==> config.mk <==
export PLATFORM = ihp-sg13g2
export DESIGN_NAME = div8_seq
export DESIGN_NICKNAME = d
export VERILOG_FILES = /design/src/rtl/div8_seq.sv
export SDC_FILE = /design/constraint.sdc
export NUM_CORES = 1
export LEC_CHECK = 0
export BUFFER_PORTS_ARGS = -buffer_cell sg13g2_buf_2
export CAP_MARGIN = 10
export CELL_PAD_IN_SITES_DETAIL_PLACEMENT = 1
export CELL_PAD_IN_SITES_GLOBAL_PLACEMENT = 2
export CORE_ASPECT_RATIO = 1.1
export CORE_MARGIN = 24
export CORE_UTILIZATION = 35
export CTS_BUF_LIST = sg13g2_buf_8
export DETAILED_ROUTE_END_ITERATION = 16
export PLACE_DENSITY = 0.79
export SLEW_MARGIN = 20
export SYNTH_ARGS = -nofsm -noshare
export SYNTH_HDL_FRONTEND = slang
export SYNTH_SLANG_ARGS = --single-unit
==> constraint.sdc <==
create_clock -name clk -period 2.1 [get_ports clk]
set_clock_uncertainty 0.2 [all_clocks]
set_input_delay 0.63 -clock clk [delete_from_list [all_inputs] [get_ports clk]]
set_output_delay 0.63 -clock clk [all_outputs]
set_load 0.01 [all_outputs]
==> src/rtl/div8_seq.sv <==
`default_nettype none
// +--------------------------------------------------------------------------+
// | Module      : div8_seq                                                   |
// | Description : Sequential unsigned restoring divider. A start request     |
// |               latches a (dividend) and b (divisor), runs WIDTH           |
// |               shift-subtract iterations and presents a registered        |
// |               quotient q and remainder r. b == 0 completes immediately   |
// |               with q = all-ones, r = a and dbz set.                      |
// |               Build option DIV8_SEQ_START_EDGE_EN: start is edge-        |
// |               detected (one division per press) instead of level-        |
// |               sensitive.                                                 |
// | Revision    : 1.0 - initial release                                      |
// +--------------------------------------------------------------------------+
module div8_seq #(
    parameter int WIDTH = 8
) (
    input  logic             clk,
    input  logic             rst,
    input  logic             start,
    input  logic [WIDTH-1:0] a,
    input  logic [WIDTH-1:0] b,
    output logic [WIDTH-1:0] q,
    output logic [WIDTH-1:0] r,
    output logic             busy,
    output logic             done,
    output logic             dbz
);

    localparam int CNT_W = (WIDTH > 1) ? $clog2(WIDTH) : 1;
    localparam logic [CNT_W-1:0] c_LAST_ITER = CNT_W'(WIDTH - 1);

    typedef enum logic [1:0] {
        S_IDLE = 2'd0,
        S_CALC = 2'd1,
        S_DONE = 2'd2
    } state_t;

    state_t             r_state;
    logic [WIDTH-1:0]   r_dq;
    logic [WIDTH-1:0]   r_dv;
    logic [WIDTH:0]     r_pr;
    logic [CNT_W-1:0]   r_cnt;

    logic               w_go;
    logic [WIDTH:0]     w_t;
    logic [WIDTH:0]     w_diff;
    logic               w_ge;
    logic [WIDTH:0]     w_pr_next;
    logic [WIDTH-1:0]   w_dq_next;

    // The partial remainder always stays below the divisor, so its top bit
    // is structurally zero and never consulted.
    logic               w_unused_pr_msb;
    assign w_unused_pr_msb = r_pr[WIDTH];

    // One restoring step: shift in the next dividend bit, subtract if it fits
    assign w_t       = {r_pr[WIDTH-1:0], r_dq[WIDTH-1]};
    assign w_diff    = w_t - {1'b0, r_dv};
    assign w_ge      = (w_t >= {1'b0, r_dv});
    assign w_pr_next = w_ge ? w_diff : w_t;
    assign w_dq_next = {r_dq[WIDTH-2:0], w_ge};

`ifdef DIV8_SEQ_START_EDGE_EN
    logic r_start_d;

    // Delayed copy of start so a held button launches only one division
    always_ff @(posedge clk or posedge rst) begin
        if (rst) begin
            r_start_d <= 1'b0;
        end else begin
            r_start_d <= start;
        end
    end

    assign w_go = start & ~r_start_d & (r_state != S_CALC);
`else
    assign w_go = start & (r_state != S_CALC);
`endif

    // Control FSM, datapath registers and registered result/status outputs
    always_ff @(posedge clk or posedge rst) begin
        if (rst) begin
            r_state <= S_IDLE;
            r_dq    <= '0;
            r_dv    <= '0;
            r_pr    <= '0;
            r_cnt   <= '0;
            q       <= '0;
            r       <= '0;
            busy    <= 1'b0;
            done    <= 1'b0;
            dbz     <= 1'b0;
        end else begin
            case (r_state)
                S_IDLE, S_DONE: begin
                    if (w_go) begin
                        if (b == '0) begin
                            // Divide-by-zero resolves on the accepting edge
                            q       <= '1;
                            r       <= a;
                            dbz     <= 1'b1;
                            done    <= 1'b1;
                            r_state <= S_DONE;
                        end else begin
                            r_dq    <= a;
                            r_dv    <= b;
                            r_pr    <= '0;
                            r_cnt   <= '0;
                            done    <= 1'b0;
                            dbz     <= 1'b0;
                            busy    <= 1'b1;
                            r_state <= S_CALC;
                        end
                    end
                end
                S_CALC: begin
                    r_dq  <= w_dq_next;
                    r_pr  <= w_pr_next;
                    r_cnt <= r_cnt + 1'b1;
                    if (r_cnt == c_LAST_ITER) begin
                        q       <= w_dq_next;
                        r       <= w_pr_next[WIDTH-1:0];
                        done    <= 1'b1;
                        busy    <= 1'b0;
                        r_state <= S_DONE;
                    end
                end
                default: begin
                    busy    <= 1'b0;
                    r_state <= S_IDLE;
                end
            endcase
        end
    end

endmodule
`default_nettype wire

==> ihp-sg13g2_excerpts/config.mk <==
# Excerpt of ihp-sg13g2/config.mk
# A value set with ?= is a default, which the design's own settings replace.
export DONT_USE_CELLS += \
sg13g2_lgcp_1 \
sg13g2_sighold \
sg13g2_slgcp_1 \
sg13g2_dfrbp_2
export CORE_MARGIN ?= 17.5
export PLACE_DENSITY ?= 0.65
export MIN_ROUTING_LAYER    ?= Metal2
export MAX_ROUTING_LAYER    ?= Metal5
==> ihp-sg13g2_excerpts/tech.lef <==
# Excerpt of ihp-sg13g2/lef/sg13g2_tech.lef
LAYER Metal2
  TYPE ROUTING ;
  DIRECTION VERTICAL ;
  PITCH 0.48 ;
  WIDTH 0.20 ;
END Metal2
LAYER Metal3
  TYPE ROUTING ;
  DIRECTION HORIZONTAL ;
  PITCH 0.42 ;
  WIDTH 0.20 ;
END Metal3
LAYER Metal4
  TYPE ROUTING ;
  DIRECTION VERTICAL ;
  PITCH 0.48 ;
  WIDTH 0.20 ;
END Metal4
LAYER Metal5
  TYPE ROUTING ;
  DIRECTION HORIZONTAL ;
  PITCH 0.42 ;
  WIDTH 0.20 ;
END Metal5
# Excerpt of ihp-sg13g2/lef/sg13g2_stdcell.lef
SITE CoreSite
  CLASS CORE ;
  SIZE 0.48 BY 3.78 ;
END CoreSite
==> ihp-sg13g2_excerpts/setRC.tcl <==
# Excerpt of ihp-sg13g2/setRC.tcl
# Resistance in kohm and capacitance in pF, per um of wire. Final timing uses extracted values instead.
set_layer_rc -layer Metal2 -resistance 2.53519E-03 -capacitance 1.69121E-04
set_layer_rc -layer Metal3 -resistance 1.54329E-03 -capacitance 1.82832E-04
set_layer_rc -layer Metal4 -resistance 6.31424E-04 -capacitance 1.66454E-04
set_layer_rc -layer Metal5 -resistance 6.84051E-04 -capacitance 8.57431E-05
set_wire_rc -signal -resistance 2.07259E-03 -capacitance 1.73072E-04
set_wire_rc -clock -resistance 2.48603E-03 -capacitance 1.44812E-04
==> ihp-sg13g2_excerpts/cells.lib <==
/* Parts of the Liberty data used for synthesis and timing (excerpt, values as in the source). It
   holds, for a selection of cell families, the type with the most total area after synthesis (run
   1). It also covers part of the worst setup path after layout (run 1). Delay tables are given for
   some arcs of that path, cut to the rows and columns near its slews and loads. Where several
   tables fit an arc's edges, the slowest sets its delay; tables that set no delay on this path are
   left out. Everything else is left out. */
/* ihp-sg13g2/lib/sg13g2_stdcell_typ_1p20V_25C.lib */
library (sg13g2_stdcell_typ_1p20V_25C) {
  delay_model : table_lookup;
  capacitive_load_unit (1,pf);
  leakage_power_unit : "1pW";
  time_unit : "1ns";
  voltage_unit : "1V";
  input_threshold_pct_fall : 50;
  input_threshold_pct_rise : 50;
  nom_temperature : 25;
  nom_voltage : 1.2;
  output_threshold_pct_fall : 50;
  output_threshold_pct_rise : 50;
  slew_lower_threshold_pct_fall : 20;
  slew_lower_threshold_pct_rise : 20;
  slew_upper_threshold_pct_fall : 80;
  slew_upper_threshold_pct_rise : 80;
  operating_conditions (sg13g2_stdcell_typ_1p20V_25C) {
    process : 1;
    temperature : 25;
    voltage : 1.2;
  }
  lu_table_template (TIMING_DELAY_7x7ds1) {
    variable_1 : input_net_transition;
    variable_2 : total_output_net_capacitance;
  }
  cell (sg13g2_a21oi_1) {
    area : 9.072;
    cell_leakage_power : 114.477;
    pin (Y) {
      direction : "output";
      function : "!((A1*A2)+B1)";
    }
    pin (A1) {
      direction : "input";
      capacitance : 0.00301392;
    }
    pin (A2) {
      direction : "input";
      capacitance : 0.00304949;
    }
    pin (B1) {
      direction : "input";
      capacitance : 0.00287829;
    }
  }
  cell (sg13g2_a22oi_1) {
    area : 10.8486;
    pin (Y) {
      direction : "output";
      function : "!((A1*A2)+(B1*B2))";
      timing () {
        related_pin : "B1";
        timing_sense : negative_unate;
        timing_type : combinational;
        when : "(A1 * !A2)";
        cell_rise (TIMING_DELAY_7x7ds1) {
          index_1 ("0.0186, 0.0966");
          index_2 ("0.001, 0.0234, 0.039");
          values ( \
            "0.0570122, 0.189285, 0.279486", \
            "0.0875936, 0.225227, 0.315707" \
          );
        }
      }
    }
    pin (A1) {
      direction : "input";
      capacitance : 0.00310361;
    }
    pin (A2) {
      direction : "input";
      capacitance : 0.00309569;
    }
    pin (B1) {
      direction : "input";
      capacitance : 0.00303787;
    }
    pin (B2) {
      direction : "input";
      capacitance : 0.00301539;
    }
  }
  cell (sg13g2_buf_2) {
    area : 9.072;
    pin (X) {
      direction : "output";
      function : "A";
      timing () {
        related_pin : "A";
        timing_sense : positive_unate;
        timing_type : combinational;
        cell_fall (TIMING_DELAY_7x7ds1) {
          index_1 ("0.0186, 0.0966, 0.174");
          index_2 ("0.001, 0.0468");
          values ( \
            "0.0610477, 0.122568", \
            "0.0973287, 0.160149", \
            "0.121182, 0.185907" \
          );
        }
      }
    }
    pin (A) {
      direction : "input";
      capacitance : 0.00261926;
    }
  }
  cell (sg13g2_dfrbpq_1) {
    area : 48.9888;
    cell_leakage_power : 510.516;
    pin (Q) {
      direction : "output";
      function : "IQ";
    }
    pin (CLK) {
      direction : "input";
      capacitance : 0.00276968;
    }
    pin (D) {
      direction : "input";
      capacitance : 0.00141962;
    }
    pin (RESET_B) {
      direction : "input";
      capacitance : 0.00508666;
    }
    ff (IQ,IQN) {
      clear : "RESET_B'";
      clocked_on : "CLK";
      next_state : "D";
    }
  }
  cell (sg13g2_nand2_1) {
    area : 7.2576;
    pin (Y) {
      direction : "output";
      function : "!(A*B)";
      timing () {
        related_pin : "B";
        timing_sense : negative_unate;
        timing_type : combinational;
        cell_fall (TIMING_DELAY_7x7ds1) {
          index_1 ("0.0966, 0.174, 0.3294");
          index_2 ("0.001, 0.0234");
          values ( \
            "0.0596944, 0.16506", \
            "0.0739712, 0.196359", \
            "0.0923331, 0.247586" \
          );
        }
      }
    }
    pin (A) {
      direction : "input";
      capacitance : 0.00288593;
    }
    pin (B) {
      direction : "input";
      capacitance : 0.00297812;
    }
  }
  cell (sg13g2_nor2_1) {
    area : 7.2576;
    cell_leakage_power : 82.9235;
    pin (Y) {
      direction : "output";
      function : "!(A+B)";
    }
    pin (A) {
      direction : "input";
      capacitance : 0.00304068;
    }
    pin (B) {
      direction : "input";
      capacitance : 0.00291906;
    }
  }
  cell (sg13g2_o21ai_1) {
    area : 9.072;
    cell_leakage_power : 126.64;
    pin (Y) {
      direction : "output";
      function : "!((A1+A2)*B1)";
      timing () {
        related_pin : "B1";
        timing_sense : negative_unate;
        timing_type : combinational;
        when : "(!A1 * A2)";
        cell_fall (TIMING_DELAY_7x7ds1) {
          index_1 ("0.0966, 0.174, 0.3294");
          index_2 ("0.001, 0.0234");
          values ( \
            "0.0513187, 0.164905", \
            "0.0623565, 0.198658", \
            "0.0764785, 0.250706" \
          );
        }
      }
    }
    pin (A1) {
      direction : "input";
      capacitance : 0.00337155;
    }
    pin (A2) {
      direction : "input";
      capacitance : 0.0033406;
    }
    pin (B1) {
      direction : "input";
      capacitance : 0.00320963;
    }
  }
}
Yosys cells after proc, flatten, opt, wreduce, memory -nomap -nowiden

Index checks and enable logic that the tools add are counted.

Multiplexer cells: 30
Order comparisons: 1
Bitwise operators: 2
Reduce and logical (&&, ||, !) cells: 11
Add/sub/neg operators: 2
Eq/ne operators: 8

Operators by type and width:

| operator                                      | count |
|---|---|
| 2-to-1 mux 8 bit                              | 11 |
| case mux 8 bit (2 select lines)               | 4 |
| AND reduction 3 bit                           | 4 |
| >= comparator 9 x 8 -> 1 bit                  | 1 |
| zero test 8 bit                               | 1 |
| != test 2 bit, second input constant          | 4 |
| subtractor 8 bit                              | 1 |
| 2-to-1 mux 1 bit                              | 6 |
| 2-to-1 mux 2 bit                              | 3 |
| 2-to-1 mux 3 bit                              | 2 |
| case mux 3 bit (2 select lines)               | 1 |
| case mux 1 bit (2 select lines)               | 2 |
| case mux 2 bit (2 select lines)               | 1 |
| AND reduction 2 bit                           | 2 |
| AND reduction 4 bit                           | 1 |
| adder 3 x 1 -> 3 bit, second input constant   | 1 |
| == test 3 bit, second input constant          | 1 |
| == test 2 x 1 -> 1 bit, second input constant | 1 |
| == test 2 bit, second input constant          | 1 |
| zero test 2 bit                               | 1 |
| != test 2 x 1 -> 1 bit, second input constant | 1 |
| nonzero test 2 bit                            | 1 |
| OR reduction 2 bit                            | 1 |
| bitwise AND 1 bit                             | 1 |
| NOT 1 bit                                     | 1 |

Output and inout bits: 19
Bits in registers: 48

Logic depth before layout (Yosys ltp)

Gate-level depths: netlist (run 1).

Word-level depth: 4
Gate-level depth with buffers: 9
Gate-level depth less buffers: 7

Least setup slack after synthesis (run 1)

No wires, ideal clock.

Path type: input port to flip-flop
Start point: in b[7]
End point: reg r[5]
Cell stages on the path: 8
Path buffers: 1
Data required time: 1.779 ns
Data arrival time: 1.457 ns
Setup slack: 0.322 ns
Cells stage by stage: nor4_1 nand2_1 a22oi_1 buf_2 o21ai_1 o21ai_1 nand4_1 nand4_1

Longest elaborated chain between the ends: 3

RTL lines:

| item                                 | line | RTL |
|---|---|---|
| start: declaration                   | 21   | `input logic [WIDTH-1:0] b,` |
| zero test 8 bit                      | 97   | `if (b == '0) begin` |
| != test 2 bit (no source line)       | -    |  |
| AND reduction 4 bit (no source line) | -    |  |
| end signal: assignment               | 122  | `r <= w_pr_next[WIDTH-1:0];` |
| end: declaration                     | 23   | `output logic [WIDTH-1:0] r,` |

No other way between the ends.
A chain may end at the register's enable or synchronous reset.

Worst setup path after layout (run 1)

Same ends and word-level chain as after synthesis.

Use of the excerpt's cells after synthesis (run 1)

Cells by type:

| cell type        | count | area of all instances (um^2) |
|---|---|---|
| dfrbpq_1         | 48    | 2351.5 |
| o21ai_1          | 32    | 290.3 |
| nor2_1           | 32    | 232.2 |
| a21oi_1          | 19    | 172.4 |
| nand2_1          | 21    | 152.4 |
| a22oi_1          | 5     | 54.2 |
| buf_2            | 2     | 18.1 |
| other types (21) | 127   | 1351.7 |
| all cells        | 286   | 4622.9 |

Slew, load and delay along the final worst setup path (run 1)

With extracted wires. A load is pins plus wire; the timer also models wire resistance, so a delay can differ from the table's value at that load.

Path type: input port to flip-flop
Input arrival: 0.6300 ns

Arc by arc:

| cell type | pins    | edge in and out | wire delay to the input (ns) | input transition (ns) | fanout | load (pF) | cell delay (ns) | output arrival (ns) |
|---|---|---|---|---|---|---|---|---|
| buf_2     | A -> X  | fall -> fall    | 0.0000                       | 0.0001                | 2      | 0.0139    | 0.0696          | 0.6997 |
| nor4_1    | A -> Y  | fall -> rise    | 0.0003                       | 0.0329                | 1      | 0.0066    | 0.1865          | 0.8865 |
| nand2_1   | B -> Y  | rise -> fall    | 0.0001                       | 0.1651                | 2      | 0.0091    | 0.1156          | 1.0022 |
| a22oi_1   | B1 -> Y | fall -> rise    | 0.0001                       | 0.0812                | 5      | 0.0250    | 0.2276          | 1.2298 |
| o21ai_1   | B1 -> Y | rise -> fall    | 0.0001                       | 0.2387                | 1      | 0.0047    | 0.0934          | 1.3233 |
| o21ai_1   | B1 -> Y | fall -> rise    | 0.0000                       | 0.0728                | 4      | 0.0201    | 0.1204          | 1.4438 |
| nand4_1   | D -> Y  | rise -> fall    | 0.0003                       | 0.2364                | 1      | 0.0039    | 0.1619          | 1.6060 |
| nand4_1   | B -> Y  | fall -> rise    | 0.0000                       | 0.0930                | 1      | 0.0036    | 0.0677          | 1.6737 |

Data arrival time: 1.6737 ns
Data required time: 1.9517 ns
Setup slack: 0.2780 ns

==> results of run 1 <==
[registers in the layout, indices dropped and copies added, names as in the netlist]
register and cells:
r 8, r_pr 8, r_dv 8, r_dq 8, done 1, r_state 2, busy 1, dbz 1
r_cnt 3, q 8
[worst max path at each step]
stage	to	slack (ns)	cells past startpoint
after global placement	r[5]$_DFFE_PP0P_	0.08	8
after CTS	r[5]$_DFFE_PP0P_	0.26	8
final	r[5]$_DFFE_PP0P_	0.28	8
after detailed placement	r[5]$_DFFE_PP0P_	0.08	8
after global routing	q[3]$_DFFE_PP0P_	0.19	8
after floorplan	busy$_DFFE_PP0P_	0.22	1
[cell usage in the layout (no fill, tap or decap), types with 8 or more instances in the layout]
cell,Yosys,routed
sg13g2_mux2_1,9,9
sg13g2_buf_2,2,43
sg13g2_a21oi_1,19,19
sg13g2_nand3_1,16,16
sg13g2_buf_1,6,15
sg13g2_nor2_1,32,32
sg13g2_nand2_1,21,21
sg13g2_buf_8,0,11
sg13g2_dfrbpq_1,48,48
sg13g2_nand2b_1,12,12
sg13g2_inv_1,14,14
sg13g2_nor2b_1,8,8
sg13g2_o21ai_1,32,32
sg13g2_nor3_1,12,12
sg13g2_a21o_1,11,11
[kinds of logic (layout without fill, tap and decap cells)]
logic type | count (synthesis) | count (layout) | share of synthesized area [%]
AO/OA/AOI/OAI | 71 | 71 | 15.46
buffers and inverters | 26 | 85 | 4.082
AND/OR/NAND/NOR | 123 | 123 | 23.23
multiplexers | 9 | 9 | 3.532
XOR/XNOR | 9 | 9 | 2.826
flip-flops | 48 | 48 | 50.87
[routing by layer]
| metal | GRT usage (%) | vias up | part of all wire, % |
|---|---|---|---|
| Metal1 | - | 1159 | - |
| Metal4 | 0.1352 | 0 | 0.70 |
| Metal2 | 14.11 | 1022 | 57 |
| Metal3 | 8.490 | 11 | 43 |
| Metal5 | 0 | - | 0 |
[synth_stat cells, types with 4 or more instances]
| cell type | n |
|---|---|
| sg13g2_nand2_1 | 21 |
| sg13g2_nand3_1 | 16 |
| sg13g2_nand2b_1 | 12 |
| sg13g2_dfrbpq_1 | 48 |
| sg13g2_a22oi_1 | 5 |
| sg13g2_a221oi_1 | 4 |
| sg13g2_nor2b_1 | 8 |
| sg13g2_o21ai_1 | 32 |
| sg13g2_xor2_1 | 6 |
| sg13g2_a21o_1 | 11 |
| sg13g2_inv_1 | 14 |
| sg13g2_and2_1 | 5 |
| sg13g2_mux2_1 | 9 |
| sg13g2_a21oi_1 | 19 |
| sg13g2_nand4_1 | 6 |
| sg13g2_buf_1 | 6 |
| sg13g2_nor3_1 | 12 |
| sg13g2_nor2_1 | 32 |
[final cells by class]
| class | count | area (um2) | area share, % |
|---|---|---|---|
| repair buffers | 61 | 560.7 | 10.60 |
| flip-flops and latches | 48 | 2351 | 44.44 |
| clock buffers | 9 | 212.3 | 4.012 |
| inverters | 15 | 83.46 | 1.578 |
| multi-input cells | 212 | 2083 | 39.37 |
[power groups by stage]
stage | combinational, mW | sequential, mW | clock, mW
after floorplan | 1.21 | 2.03 | 0
after global placement | 1.69 | 2.05 | 0
after detailed placement | 1.72 | 2.06 | 0
after CTS | 1.73 | 2.05 | 0.563
after global routing | 1.93 | 2.09 | 0.601
final | 1.70 | 2.04 | 0.550
[worst register-to-register path: cells and delay by family (launching register included)]
family	cells	stage delay, ns
flip-flops	1	0.21
AND/OR/NAND/NOR	3	0.56
XOR/XNOR	1	0.15
AO/OA/AOI/OAI	3	0.42
==> reports/summary.md, run 1 <==
- run status: complete, no violations
- Cell Pwr Density: 811.9 nW/um2
- critical path startpoint: b[7]
- Critical Path Max Stage Delay: 0.23 ns
- DRC errors left: 0
- maximum frequency from static timing analysis: 548.8 MHz
- final core occ: 41.26%
- I/O pin total: 38
- number of nets with antenna violations after routing: 0
- end of the worst hold path: q[1]$_DFFE_PP0P_
- CTS clock-pin slew for the worst setup and hold paths: 0.03 ns
- series of cell instances along the critical path: buf_2 > nor4_1 > nand2_1 > a22oi_1 > o21ai_1 > o21ai_1 > nand4_1 > nand4_1
- proportion of power drawn by flip-flops and latches: 47.6%
- sinks on the clock net: 48
- Die Wd: 157.6 um
- sequential area share after synthesis: 50.87%
- H-tree level count: 3
- Period minus WS final: 1.822 ns
- post-layout total power: 4.296 mW
- kind of end point of the critical path: flip-flop
- initial detailed-routing violation count: 92
- CTS tree: built
- CTS Root Cell: sg13g2_buf_8
- switching share of power: 32.96%
- initial core utilization: 36.05%
- required time at the worst-slack endpoint: 1.95 ns
- placed cell area: 5079 um2
- count of final max-slew check failures: 0
- Fin Hold WS: 0.1049 ns
- Sum Neg Setup Slack: 0 ns
- Internal: 2.879 mW
- predominant post-synthesis flop cell: sg13g2_dfrbpq_1
- data arrival at the endpoint of the critical path: 1.67 ns
- fillcell total: 903
- total number of yosys warnings: 1
- weighted congestion at the end of routability-driven global placement: 0.4767
- floorplan die area: 26,560 um2
- CTS Buffer Depth: 2
- quantity of gates resized following cts: 0
- Hold Path Stages: 2
- routed wire length: 10,410 um
- category of cells accounting for the largest share of critical-path delay: simple AND/OR/NAND/NOR gates
- Post-Layout Cell Count: 345
- number of cells on the worst reg-to-reg path: 7
- global-route wire length before repair: 16,430 um
- proportion of layout cells with a drive suffix above 1: 17.10%
- combinational power share: 39.6%
- count of nets after finishing: 366
- cell area after layout: 5291 um2
- number of antenna violations at the first check in global routing: 0
- number of instances in the synthesized netlist: 286
- Metal3 WL post-DR: 4427 um
- count of final hold-check violations: 0
- post-CTS setup buffers: 0
- area overhead of the layout relative to synthesis: 14.44%
- core area: 12,820 um2
- path type of the worst min-delay path: flip-flop to flip-flop
- DIE HEIGHT: 168.5 um
- detailed-placement wirelength estimate: 8331 um
- net switching power: 1.416 mW
- vias in the first global route: 2,475
- average size of a mapped cell: 16.16 um2
- max-cap violations: 0
- Worst Tran Pin Value: 0.2894 ns
- pin count of the biggest net entering global routing: 9
- inserted tap cell count: 0
- IR drop worst, VDD: 0.005920 V
- Antenna Cells: 0
- main area contributors after synthesis: sg13g2_dfrbpq_1 (51%), sg13g2_o21ai_1 (6.3%), sg13g2_nor2_1 (5.0%)
- pins over their fanout limit: 0
- gr ovfl total: 0
- unrepaired setup endpoints after global routing: false
- floorplan row count: 31
- via density per instance: 6.354
- total setup violations reported at the end of the flow: 0
- startpoint types: input port
- wl on Metal2: 5903 um
- clock network power share: 12.8%
- overall via count from detail_route: 2,192
- detailed-routing iteration count for the pre-antenna-repair pass: 4
- cell type with the largest total area after synthesis: sg13g2_dfrbpq_1
- routed length on Metal4: 73 um
- flop-to-flop setup slack: 0.41 ns
- Netlist Area Pre-Place: 4623 um2
- placed instance count: 336
- minimum setup slack after placement: 0.07555 ns
- startpoint of the worst-slack reg-to-reg timing path: r_dv[5]$_DFFE_PP0P_
- Net Count, Synth: 305
- average detailed-routed wire length per instance: 30.16 um
- synthesis-stage register bit count: 48
- final worst-path setup slack: 0.2780 ns
- synth unique cells: 28
- number of buffers and inverters on the critical path: 1
- number of I/O port buffers: 37
- critical path start-end classification: input port to flip-flop
- top-area cell type share of the netlist area: 50.87%
- global-route usage over all layers: 5.541%
- hold bufs inserted after CTS: 0
- number of buffers created by CTS: 9
- worst flop-to-flop path endpoint: r_pr[1]$_DFFE_PP0P_
- Clk Latency, worst-skew pair: 0.18 ns
- leakage component of the power: 470.4 nW
- remaining max-slew budget at the tightest pin: 88.46%
- worst-path maximum fanout: 5
- beginning of the worst hold path: q[1]$_DFFE_PP0P_
- period utilisation layout: 86.76%
- Critical Path Slowest Stage Cell: sg13g2_a22oi_1
Power figures use the tool's default switching activity.
==> run 2: changes to the inputs <==
Settings changed: CORE_MARGIN 24 to 25, SETUP_SLACK_MARGIN set to 0.4.
==> reports/summary.md, run 2 (synthesis results as in run 1) <==
- worst-path maximum fanout: 8
- routed wire length: 10,600 um
- CTS Root Cell: sg13g2_buf_8
- initial core utilization: 36.21%
- Cell Pwr Density: 799.0 nW/um2
- startpoint types: input port
- global-route usage over all layers: 5.437%
- pins over their fanout limit: 0
- Period minus WS final: 1.705 ns
- placed cell area: 5102 um2
- detailed-placement wirelength estimate: 8266 um
- floorplan row count: 31
- series of cell instances along the critical path: buf_16 > nor4_2 > nand2_2 > a22oi_1 > buf_1 > buf_2 > inv_2 > a21o_1 > o21ai_1 > o21ai_1
- maximum frequency from static timing analysis: 586.5 MHz
- IR drop worst, VDD: 0.007001 V
- weighted congestion at the end of routability-driven global placement: 0.4739
- count of final hold-check violations: 0
- max-cap violations: 0
- proportion of layout cells with a drive suffix above 1: 22.62%
- cell area after layout: 5594 um2
- required time at the worst-slack endpoint: 1.95 ns
- Clk Latency, worst-skew pair: 0.17 ns
- Sum Neg Setup Slack: 0 ns
- CTS Buffer Depth: 2
- DRC errors left: 0
- average detailed-routed wire length per instance: 28.89 um
- number of antenna violations at the first check in global routing: 0
- Post-Layout Cell Count: 367
- overall via count from detail_route: 2,292
- remaining max-slew budget at the tightest pin: 90.40%
- hold bufs inserted after CTS: 0
- number of I/O port buffers: 37
- Critical Path Slowest Stage Cell: sg13g2_nor4_2
- pin count of the biggest net entering global routing: 9
- count of final max-slew check failures: 0
- critical path start-end classification: input port to flip-flop
- number of nets with antenna violations after routing: 0
- period utilisation layout: 81.19%
- sinks on the clock net: 48
- inserted tap cell count: 0
- DIE HEIGHT: 170.5 um
- Worst Tran Pin Value: 0.2408 ns
- top library cells by usage in the layout, fill and taps aside: sg13g2_dfrbpq_1 (41), sg13g2_buf_2 (41), sg13g2_buf_1 (35)
- data arrival at the endpoint of the critical path: 1.55 ns
- total setup violations reported at the end of the flow: 0
- path type of the worst min-delay path: flip-flop to flip-flop
- vias in the first global route: 2,511
- leakage component of the power: 439.9 nW
- via density per instance: 6.245
- placed instance count: 340
- run status: complete, no violations
- count of nets after finishing: 388
- H-tree level count: 3
- initial detailed-routing violation count: 118
- area overhead of the layout relative to synthesis: 21.00%
- CTS clock-pin slew for the worst setup and hold paths: 0.03 ns
- floorplan die area: 27,210 um2
- detailed-routing iteration count for the pre-antenna-repair pass: 4
- Die Wd: 159.6 um
- Critical Path Max Stage Delay: 0.16 ns
- global-route wire length before repair: 16,810 um
- core area: 12,770 um2
- I/O pin total: 38
- cell occurring most often along the worst timing path: sg13g2_o21ai_1
- number of buffers created by CTS: 9
- kind of end point of the critical path: flip-flop
- gr ovfl total: 0
- unrepaired setup endpoints after global routing: true
- Antenna Cells: 0
- CTS tree: built
-- run 2: cell count changes in the layout (fill, tap and decap cells not counted), sizes merged --
cell and delta:
buf +22
-- run 2: final cells by class --
type | instances | area, um2
Clock buffer | 9 | 212.3
Fill cell | 919 | 7174
Inverter | 15 | 92.53
Multi-Input combinational cell | 212 | 2148
Sequential cell | 48 | 2364
Timing Repair Buffer | 83 | 776.6
-- run 2: repair_timing --
item,4_1_cts,5_1_grt
pin swaps,5,17
gates resized for setup,7,24
setup buffers,8,10
setup endpoints to repair,35,36
-- run 2: per-stage QoR --
step	power (mW)	utilization [%]	hold slack (ns)	worst slack, ns
after CTS	4.376	42.45	0.09858	0.3825
after detailed placement	3.775	39.96	0.09522	0.09473
after floorplan	3.230	-	0.06975	0.4003
final	4.470	43.81	0.09315	0.3951
after global placement	3.748	39.96	0.08015	0.08999
after global routing	4.807	43.81	0.1159	0.3214
-- run 2: where the power goes --
part / internal, mW / switching (mW)
Clock: 0.315 / 0.226
Combinational: 0.846 / 1.01
Sequential: 1.84 / 0.228
Total: 3.00 / 1.47
-- run 2: final timing paths --
| path | start | to | slack [ns] | cells after the start |
|---|---|---|---|---|
| hold reg to reg | dbz$_DFFE_PP0P_ | dbz$_DFFE_PP0P_ | 0.09 | 2 |
| max in group asynchronous | rst | r_dq[3]$_DFFE_PP0P_ | 0.76 | 4 |
| min in group asynchronous | rst | r_cnt[0]$_DFFE_PP0P_ | 0.52 | 2 |
| hold / removal | dbz$_DFFE_PP0P_ | dbz$_DFFE_PP0P_ | 0.09 | 2 |
| setup / recovery | b[2] | r[6]$_DFFE_PP0P_ | 0.40 | 10 |
| setup reg to reg | r_dv[3]$_DFFE_PP0P_ | r_pr[2]$_DFFE_PP0P_ | 0.46 | 7 |
-- run 2: worst max-delay path, delay by kind of cell --
kind | cells | cell delay (ns)
buffers and inverters | 4 | 0.33
AO/OA/AOI/OAI | 4 | 0.32
AND/OR/NAND/NOR | 2 | 0.25
-- run 2: routing by layer --
| layer | wire length, um | global-route usage, % | vias up |
|---|---|---|---|
| Metal1 | - | - | 1198 |
| Metal2 | 5894 | 14.22 | 1074 |
| Metal3 | 4585 | 8.265 | 20 |
| Metal4 | 122 | 0 | 0 |
| Metal5 | 0 | 0 | - |
==> run 3: changes to the inputs <==
Settings changed: PLACE_DENSITY 0.79 to 0.82.
Clock period 2.1 ns to 1.5 ns, I/O delays scaled along.
==> reports/summary.md, run 3 (synthesis results as in run 1) <==
- category of cells accounting for the largest share of critical-path delay: buffers and inverters
- required time at the worst-slack endpoint: 1.34 ns
- Metal2 Use GR: 17.26%
- number of nets with antenna violations after routing: 0
- DRC errors left: 0
- Critical Path Slowest Stage Cell: sg13g2_nor4_2
- routed length on Metal4: 226 um
- Critical Path Max Stage Delay: 0.18 ns
- post-layout total power: 7.414 mW
- Period minus WS final: 1.629 ns
- series of cell instances along the critical path: buf_16 > nor4_2 > nand2_2 > a22oi_1 > buf_8 > buf_8 > buf_16 > buf_1 > o21ai_1 > o21ai_1
- kind of end point of the critical path: flip-flop
- violations in the final reports: setup timing
- via density per instance: 5.801
- floorplan row count: 31
- detailed-routing iteration count for the pre-antenna-repair pass: 4
- floorplan die area: 27,210 um2
- Sum Neg Setup Slack: -2.565 ns
- Die Wd: 159.6 um
- commonest non-fill, non-tap cell in the layout: sg13g2_buf_1
- initial detailed-routing violation count: 132
- Metal3 WL post-DR: 4699 um
- DIE HEIGHT: 170.5 um
- fillcell total: 871
- number of buffers and inverters on the critical path: 5
- unrepaired setup endpoints after global routing: true
- startpoint types: input port
- H-tree level count: 3
- critical path start-end classification: input port to flip-flop
- Internal: 4.961 mW
- placed instance count: 395
- Fin Hold WS: 0.1251 ns
- detailed-placement wirelength estimate: 8970 um
- core area: 12,770 um2
- vias in the first global route: 2,834
- Post-Layout Cell Count: 458
- CTS Root Cell: sg13g2_buf_8
- leakage component of the power: 370.9 nW
- Antenna Cells: 0
- count of final max-slew check failures: 0
- proportion of layout cells with a drive suffix above 1: 31.88%
- I/O pin total: 38
- net switching power: 2.453 mW
- proportion of power drawn by flip-flops and latches: 39.4%
- max-cap violations: 0
- sinks on the clock net: 48
- CTS Buffer Depth: 2
- routed wire length: 12,600 um
- count of final hold-check violations: 0
- Worst Tran Pin Value: 0.2360 ns
- total setup violations reported at the end of the flow: 37
- switching share of power: 33.08%
- Metal4 global-route usage: 0.05023%
- critical path startpoint: b[1]
- number of buffers created by CTS: 9
- maximum frequency from static timing analysis: 613.7 MHz
- beginning of the worst hold path: r_cnt[1]$_DFFE_PP0P_
- Cell Pwr Density: 1069 nW/um2
- count of nets after finishing: 472
- global-route track usage on Metal3: 8.506%
- number of I/O port buffers: 37
- startpoint of the worst-slack reg-to-reg timing path: r_dq[7]$_DFFE_PP0P_
- top library cells by usage in the layout, fill and taps aside: sg13g2_buf_1 (102), sg13g2_buf_8 (38), sg13g2_o21ai_1 (32), sg13g2_buf_2 (32), sg13g2_dfrbpq_1 (27)
- most used routing layer: Metal2
- run status: finished with violations
- remaining max-slew budget at the tightest pin: 90.59%
- path type of the worst min-delay path: flip-flop to flip-flop
- data arrival at the endpoint of the critical path: 1.47 ns
- wl on Metal2: 7675 um
- period utilisation layout: 108.6%
- initial core utilization: 36.21%
- IR drop worst, VDD: 0.007308 V
- average detailed-routed wire length per instance: 27.51 um
- pin count of the biggest net entering global routing: 9
- CTS tree: built
- overall via count from detail_route: 2,657
- final worst-path setup slack: -0.1293 ns
- global-route usage over all layers: 6.176%
- inserted tap cell count: 0
- area overhead of the layout relative to synthesis: 49.96%
- global-route wire length before repair: 19,160 um
- pins over their fanout limit: 0
- worst-path maximum fanout: 7
- CTS clock-pin slew for the worst setup and hold paths: 0.03 ns
- clock network power share: 10.8%
- gr ovfl total: 0
- weighted congestion at the end of routability-driven global placement: 0.4689
- Clk Latency, worst-skew pair: 0.18 ns
- combinational power share: 49.8%
- hold bufs inserted after CTS: 0
- number of antenna violations at the first check in global routing: 0
[run 3: path summary, 6_finish.rpt]
path / slack [ns] / depth (start not counted) / to
max: -0.13 / 10 / r[1]$_DFFE_PP0P_
min: 0.13 / 1 / r_cnt[1]$_DFFE_PP0P_
max reg2reg: -0.13 / 7 / r_pr[6]$_DFFE_PP0P_
min reg2reg: 0.13 / 1 / r_cnt[1]$_DFFE_PP0P_
max in group asynchronous: 0.49 / 3 / r_dq[5]$_DFFE_PP0P_
min in group asynchronous: 0.31 / 2 / r_pr[1]$_DFFE_PP0P_
[run 3: power by group through the flow]
stage | sequential, mW | combinational, mW | clock [mW]
2_1_floorplan | 2.85 | 1.76 | 0
3_3_place_gp | 2.83 | 2.67 | 0
3_5_place_dp | 2.86 | 2.78 | 0
4_1_cts | 2.90 | 3.40 | 0.813
5_1_grt | 2.97 | 4.05 | 0.865
6_report | 2.92 | 3.69 | 0.800
[run 3: layout make-up]
cell class	count	area, um2	area share (%)
Clock inverter	7	38.10	0.5496
Inverter	15	96.16	1.387
Multi-Input combinational cell	212	2301	33.19
Clock buffer	9	212.3	3.062
Sequential cell	48	2390	34.47
Timing Repair Buffer	167	1896	27.35
[run 3: routing by layer]
layer / vias up / share of wire (%)
Metal1: 1381 / -
Metal2: 1239 / 61
Metal3: 37 / 37
Metal4: 0 / 1.8
Metal5: - / 0
[run 3: per-stage QoR]
stage	worst slack, ns	instance area, um2	util, %
CTS	-0.09047	6594	51.64
detailed placement	-0.2243	5576	43.67
finish	-0.1293	6933	54.30
global route	-0.2190	6933	54.30
floorplan	0.002544	4701	-
global placement	-0.1790	5576	43.67
[run 3: repair_timing]
action | 4_1_cts | 5_1_grt
endpoints found under the hold margin | 0 | 0
gates resized for setup | 76 | 29
endpoints found under the setup margin | 67 | 67
cloned | 0 | 0
pin swaps | 23 | 18
setup buffers | 33 | 14
[run 3: worst reg2reg max path, delay by kind of cell (launching register included)]
family | cells | stage delay (ns)
flip-flops | 1 | 0.20
AO/OA/AOI/OAI | 3 | 0.43
AND/OR/NAND/NOR | 3 | 0.50
XOR/XNOR | 1 | 0.16
